File: src/rtl/speck_round_key_store.sv
// speck_round_key_store: SPECK128/128 key expander with round-key store; SPECK_RKS_BIDIR_EN adds dir-selectable encrypt order
`ifndef NR_ROUNDS
`define NR_ROUNDS 32
`endif

module speck_round_key_store #(
    parameter int NR_ROUNDS = `NR_ROUNDS,
    parameter int IDX_W     = 6
) (
    input  logic             clk,
    input  logic             rst_n,
    input  logic [127:0]     key,
    input  logic             key_valid,
    output logic             key_ready,
`ifdef SPECK_RKS_BIDIR_EN
    input  logic             dir,
`endif
    output logic [63:0]      rk,
    output logic [IDX_W-1:0] rk_idx,
    output logic             rk_last,
    output logic             rk_valid,
    input  logic             rk_ready,
    output logic             busy
);
    localparam int AW = $clog2(NR_ROUNDS);
    localparam logic [IDX_W-1:0] LAST   = IDX_W'(NR_ROUNDS - 1);
    localparam logic [IDX_W-1:0] PENULT = IDX_W'(NR_ROUNDS - 2);

    typedef enum logic [1:0] {IDLE, EXPAND, READY} state_t;

    state_t state, state_nxt;
    logic [63:0] k_q, l_q, k_nxt, l_nxt;
    logic [63:0] store [NR_ROUNDS];
    logic [IDX_W-1:0] cnt, cnt_inc, ptr, ptr_nxt, start, fin;
    logic dec, key_acc, rk_acc, exp_done, at_last;

`ifdef SPECK_RKS_BIDIR_EN
    logic dir_q;
    always_ff @(posedge clk) begin
        if (key_acc) dir_q <= dir;
    end
    assign dec = dir_q;
`else
    assign dec = 1'b1;
`endif

    always_comb begin
        l_nxt     = (k_q + {l_q[7:0], l_q[63:8]}) ^ 64'(cnt);
        k_nxt     = {k_q[60:0], k_q[63:61]} ^ l_nxt;
        cnt_inc   = cnt + 1'b1;
        start     = dec ? LAST : '0;
        fin       = dec ? '0 : LAST;
        busy      = state == EXPAND;
        rk_valid  = state == READY;
        key_ready = state == IDLE || (rk_valid && ptr == start);
        key_acc   = key_valid && key_ready;
        rk_acc    = rk_valid && rk_ready;
        exp_done  = busy && cnt == PENULT;
        at_last   = ptr == fin;
        rk_last   = rk_valid && at_last;
        rk_idx    = rk_valid ? ptr : '0;
        rk        = rk_valid ? store[ptr[AW-1:0]] : '0;
        ptr_nxt   = at_last ? start : dec ? ptr - 1'b1 : ptr + 1'b1;
        state_nxt = key_acc ? EXPAND : exp_done ? READY : state;
    end

    always_ff @(posedge clk) begin
        if (!rst_n) state <= IDLE;
        else state <= state_nxt;
    end

    always_ff @(posedge clk) begin
        if (!rst_n) begin
            cnt <= '0;
            ptr <= '0;
        end else begin
            if (key_acc) cnt <= '0;
            else if (busy) cnt <= cnt_inc;
            if (exp_done) ptr <= start;
            else if (rk_acc) ptr <= ptr_nxt;
        end
    end

    always_ff @(posedge clk) begin
        if (key_acc) begin
            k_q      <= key[127:64];
            l_q      <= key[63:0];
            store[0] <= key[127:64];
        end else if (busy) begin
            k_q                   <= k_nxt;
            l_q                   <= l_nxt;
            store[cnt_inc[AW-1:0]] <= k_nxt;
        end
    end
endmodule

File: config.mk
export PLATFORM = ihp-sg13g2
export DESIGN_NAME = speck_round_key_store
export DESIGN_NICKNAME = d
export VERILOG_FILES = /design/src/rtl/speck_round_key_store.sv
export SDC_FILE = /design/constraint.sdc
export NUM_CORES = 2
export LEC_CHECK = 0
export BUFFER_PORTS_ARGS = -buffer_cell sg13g2_buf_2
export CAP_MARGIN = 20
export CORE_MARGIN = 18
export CORE_UTILIZATION = 62
export CTS_CLUSTER_DIAMETER = 50
export DETAILED_ROUTE_END_ITERATION = 8
export GPL_TIMING_DRIVEN = 0
export PLACE_DENSITY_LB_ADDON = 0.08
export SETUP_SLACK_MARGIN = 0.3
export SYNTH_ARGS = -nofsm -noshare
export SYNTH_HDL_FRONTEND = slang
export SYNTH_SLANG_ARGS = --single-unit
File: constraint.sdc
create_clock -name clk -period 3.15 [get_ports clk]
set_input_delay 0.1575 -clock clk [delete_from_list [all_inputs] [get_ports clk]]
set_output_delay 0.1575 -clock clk [all_outputs]
set_load 0.02 [all_outputs]
# Yosys cells after proc, flatten, opt, wreduce, memory -nomap -nowiden
# Memory sizes are Yosys's and may differ from the RTL's. A register that Yosys moved wholly into a read port is not among the register bits.
# Cells that the tools add are included.
[totals]
mem_bits_ro = 0
latchBits = 0
ram_bits = 2048
in_bits = 132
memories = 1
reg_bits = 142
[memory_table]
columns = ["memory", "depth", "word_bits", "read_ports", "rd_clocked_by_memory_dff", "write_ports", "line", "text"]
rows = [
  ["store", 32, 64, 1, 1, 1, "33", "logic [63:0] store [NR_ROUNDS];"],
]
[classes]
div = 0
bitwise = 3
reduce_logical = 14
n_lt_le_gt_ge = 0
addsub = 3
mux = 21
n_eq_ne = 4
mul = 0
shift = 0
[op_table]
columns = ["op", "n"]
rows = [
  ["$mux W64", 6],
  ["$add A64 B64 Y64", 1],
  ["$reduce_or A64 Y1", 1],
  ["$xor A64 B6 Y64", 1],
  ["$xor A64 B64 Y64", 1],
  ["$mux W5", 5],
  ["$eq A6 B5 Y1 const B", 2],
  ["$mux W6", 2],
  ["$mux W1", 8],
  ["$add A6 B1 Y6 const B", 1],
  ["$logic_not A6 Y1", 1],
  ["$reduce_bool A2 Y1", 3],
  ["$sub A6 B1 Y6 const B", 1],
  ["$logic_and A1 B1 Y1", 5],
  ["$reduce_or A2 Y1", 2],
  ["$eq A2 B1 Y1 const B", 1],
  ["$eq A2 B2 Y1 const B", 1],
  ["$logic_not A2 Y1", 1],
  ["$logic_or A1 B1 Y1", 1],
  ["$not A1 Y1", 1],
]

# Logic depth before layout (Yosys ltp)
[depth]
ltp_word = 8
depth_mapped = 21
mapped_depth_nobuf = 12

# Worst setup path before layout
# No wires, ideal clock.
[synth_path]
path_type = "register to register"
startpoint = "register l_q[8]"
endpoint = "memory store[8][61]"
synth_period_minus_slack_ns = 2.423
stages_incl_launch_ff = 22
arrival_ns = 2.293
path_slack_ns = 0.727
path_buffers = 9
setup_time_ns = 0.130
path_cell_list = "dfrbpq_1 > buf_8 > a21o_1 > a221oi_1 > buf_2 > o21ai_1 > buf_2 > or2_1 > buf_4 > and3_2 > a221oi_1 > buf_4 > or4_1 > buf_8 > nand2_2 > a221oi_1 > xnor2_1 > buf_8 > nand2b_1 > buf_8 > buf_8 > o21ai_1"
[synth_between]
elab_chain_len = 4
[synth_lines]
columns = ["item", "line", "text"]
rows = [
  ["from (decl)", "32", "logic [63:0] k_q, l_q, k_nxt, l_nxt;"],
  ["from (signal assigned)", "87", "l_q <= key[63:0];"],
  ["from (signal assigned)", "91", "l_q <= l_nxt;"],
  ["$add A64 B64 Y64", "48", "l_nxt = (k_q + {l_q[7:0], l_q[63:8]}) ^ 64'(cnt);"],
  ["$xor A64 B6 Y64", "48", ""],
  ["$xor A64 B64 Y64", "49", "k_nxt = {k_q[60:0], k_q[63:61]} ^ l_nxt;"],
  ["$mux W64 (no source line)", "n/a", ""],
  ["to (decl)", "33", ""],
]
# No other way between the ends.

# Worst setup path after layout
[layout_path]
startpoint = "register l_q[9]"
endpoint = "memory store[22][4]"
# Same word-level chain as after synthesis.

==> out/results.env <==
RUN_STATUS='finished with violations'
VIOLATIONS='max-fanout violations, negative setup slack'
GRT-OVFL-TOTAL=0
MIN_PATH_TYPE='primary input to register'
IO_PINS=206
POWER.NET_SWITCHING_mW=33.3
MAX-CAP-VIOLATIONS=0
WORST-PATH-MAX-FANOUT=8
PATH_CLASS='register to register'
CELLLEAKAGEPOWER_nW=5840
REG2REG_DEPTH=32
MAPPEDNETLISTAREA_UM2=192000
CPMOSTUSEDCELL='sg13g2_buf_1'
POST-ROUTE-WORST-SETUP-SLACK_NS=-0.139
DETAILEDPLACE.WORSTSLACK_NS=-1.67
FINALSETUPVIOLATIONS=173
POWER.DENSITY_nW_PER_UM2=447
VIAS_IN_THE_FIRST_GLOBAL_ROUTE=90400
WORST_HOLD_STARTPOINT='key[51]'
NUMCTSBUFFERS=414
FINISHED_CORE_UTIL=0.820
ROUTE.DETAILED.DRC=0
WIRE_PER_INST_UM=47.4
SHARE_OF_POWER_BURNED_IN_THE_CLOCK_NETWORK=0.293
YOSYSSEQAREASHARE=0.561
CRITICAL_PATH_ARRIVAL_NS=3.61
ORIGIN_OF_THE_CRITICAL_FLOP_TO_FLOP_PATH='l_q[9]$_DFFE_PP_'
CRIT-REG2REG-CAPTURE='store[22][4]$_DFFE_PP_'
AREA_GROWTH_SYN_TO_LAYOUT_PCT=31.1
GRT_PASS1_WL_UM=876000
FINALNETCOUNT=14000
TIGHTEST_SLEW_NS=0.620
FLOORPLAN.CORE_AREA_UM2=307000
DIE_WIDTH_UM=592
DETAILED_PLACE_HPWL_UM=521000
WORSTHOLDENDPOINT='l_q[51]$_DFFE_PP_'
SYNTHTOPCELLSBYAREA='sg13g2_dfrbpq_1, sg13g2_mux4_1, sg13g2_o21ai_1'
DETAIL_ROUTE.VIAS_PER_CELL=7.05
CLKLATENCYLATEPIN_NS=0.48
DRT_PASS1_ITERATIONS=5
HOLD-WORST-SLACK_NS=0.268
FLOORPLAN.INITIALDENSITY=0.625
COMBINATIONALPOWERSHARE=0.351
SYN-MEAN-INSTANCE-AREA_UM2=19.6
NUM_VIAS=99200
STD_CELL_ROWS=146
DIE_HEIGHT_UM=592
DRT_ANTENNA_NET_COUNT=0
GRT_SETUP_UNREPAIRED='true'
REG2REG_SETUP_SLACK_NS=-0.14
MAXSLEWVIOLCOUNT=0
CRITPATHSLOWESTCELL='sg13g2_dfrbpq_1'
DRV_FANOUT=3
PLACE.GP.CONGESTION=0.565
NETLIST-CELL-TYPE-COUNT=39
POST_SYNTH_INST_COUNT=9760
MAXIMUM_VDD_IR_DROP_V=0.0213
POST_ROUTE_CELLS_DRIVE_ABOVE_1_SHARE=0.122
YS_SEQ_ELEMENTS=2195
YOSYS-TOP-CELLS-COUNT='sg13g2_dfrbpq_1, sg13g2_nand2_1, sg13g2_o21ai_1'
FINALCRITICALPERIOD_NS=3.29
CTS_MAX_PATH_BUFFERS=4
YOSYS.AREA.TOP_TYPE='sg13g2_dfrbpq_1'
CRITICAL-PATH-MAX-STAGE-DELAY_NS=0.20
MIN_PATH_CELLS=4
CLOCK_SKEW_NS=0.0186
CP.REQUIRED_NS=3.47
HOLD_VIOLATIONS=0
GRT_UTIL_ALL_LAYERS=0.230
DIE_AREA_UM2=351000
MOST_FREQUENT_CELL_AFTER_SYNTHESIS='sg13g2_dfrbpq_1'
TRITONCTS='done'
FMAX_MHz=304
DRT_FIRST_ITER_VIOLATIONS=11900
TAPCELL.INSERTED=0
CRITPATHLAUNCHTYPE='register'
SWITCHING_SHARE=0.297
PREVAILING_POST_SYNTH_REGISTER_CELL='sg13g2_dfrbpq_1'
POSTROUTEWIRELENGTH_UM=668000
SYNTH_LARGEST_TYPE_AREA_FRACTION=0.561
RELSLEWSLACK=0.753
PIN_COUNT_OF_THE_BIGGEST_NET_ENTERING_GLOBAL_ROUTING=17
SYNTH.YOSYS.WARNINGS=1
CLKTRANSATPATHREGS_NS=0.03
POWER_FRAC_SEQ=0.355
CRIT_PATH_END_KIND='register'
FIN_CRIT_SH=1.04
CTSROOTBUFFERMASTER='sg13g2_buf_16'
CTS_SINKS=2195
PORT_BUFFERS=204
CTS.HTREE.LEVELS=6
INITIAL_ANTENNA_VIOLATION_COUNT=4
INTERNAL_POWER_mW=79.0
==> cell type report <==
class	count	area, um^2
clock buffers	503	22000
inverters	86	475
fillers	10200	55300
flip-flops and latches	2195	108000
repair buffers	1480	17100
diodes	5	27.2
multi-input cells	6289	74200
plain buffers	1189	13200
clock inverters	134	978
tie cells	2195	15900
==> kinds of logic (layout without fill, tap and decap cells) <==
| logic type | after synthesis | after routing | synth area share |
|---|---|---|---|
| XOR/XNOR | 210 | 210 | 0.0159 |
| buffers and inverters | 1275 | 3392 | 0.0554 |
| AND/OR/NAND/NOR | 2795 | 2795 | 0.111 |
| AO/OA/AOI/OAI | 2611 | 2611 | 0.127 |
| other | 1 | 2200 | 0.0000379 |
| flip-flops | 2195 | 2195 | 0.561 |
| multiplexers | 673 | 673 | 0.130 |
==> registers in the layout, indices dropped and copies added (netlist names), named ones only <==
name	cells
l_q	64
state	2
cnt	6
k_q	64
ptr	6
store	2048
==> per-stage QoR <==
step / instance area [um^2] / total power [mW] / cells / TNS, ns
2_1_floorplan: 208000 / 54.7 / 12000 / 0
3_3_place_gp: 210000 / 63.3 / 12200 / -17.88
3_5_place_dp: 216000 / 66.0 / 13000 / -482.64
4_1_cts: 246000 / 103 / 13900 / -0.0648
5_1_grt: 251000 / 114 / 14100 / -52.10
6_report: 251000 / 112 / 14100 / -8.15
==> placed cells by master, fill, tap and decap left out, types with 258 or more instances in the layout <==
master,count
sg13g2_nor2_1,280
sg13g2_o21ai_1,2034
sg13g2_buf_1,1553
sg13g2_a21oi_1,258
sg13g2_tiehi,2195
sg13g2_dfrbpq_1,2192
sg13g2_mux4_1,637
sg13g2_buf_2,497
sg13g2_nand2_1,2104
sg13g2_buf_16,577
==> critical path, delay by kind of cell, from the launching register on <==
kind,cells,cell delay [ns]
buffers and inverters,23,2.03
AOI/OAI and AO/OA,4,0.35
and+or+nand+nor,3,0.30
xor gates and xnor gates,2,0.27
DFF,1,0.20
==> repair_timing <==
action | in CTS | in global routing
endpoints found under the setup margin | 2078 | 1955
pin swaps | 77 | 168
endpoints found under the hold margin | 167 | 0
setup buffers | 114 | 199
hold buffers | 130 | 0
resized for setup | 760 | 488
==> layer usage <==
layer	global-route usage	wire length, um
Metal5	0.0110	11400
Metal2	0.506	273000
Metal4	0.0704	104000
Metal3	0.353	280000
==> worst max path at each step <==
stage	endpoint	start	cells past startpoint	slack, ns
3_3_place_gp	rk[27]	register	9	-0.34
6_report	store[22][4]$_DFFE_PP_	l_q[9]$_DFFE_PP_	32	-0.14
5_1_grt	store[7][61]$_DFFE_PP_	l_q[9]$_DFFE_PP_	23	-0.28
2_1_floorplan	store[8][61]$_DFFE_PP_	l_q[8]$_DFFE_PP_	21	0.73
3_5_place_dp	l_q[0]$_DFFE_PP_	state[0]$_SDFFE_PN0P_	17	-1.67
4_1_cts	store[7][61]$_DFFE_PP_	k_q[0]$_DFFE_PP_	23	-0.02
==> power by group through the flow <==
stage          clock network (mW)  registers (mW)  logic (mW)
6_report                     32.9            39.9        39.5
5_1_grt                      33.6            40.0        40.4
4_1_cts                      32.4            39.8        30.7
3_5_place_dp                    0            40.1        25.9
3_3_place_gp                    0            40.0        23.3
2_1_floorplan                   0            39.8        14.9
No activity file was read; power rests on OpenSTA's default activity.
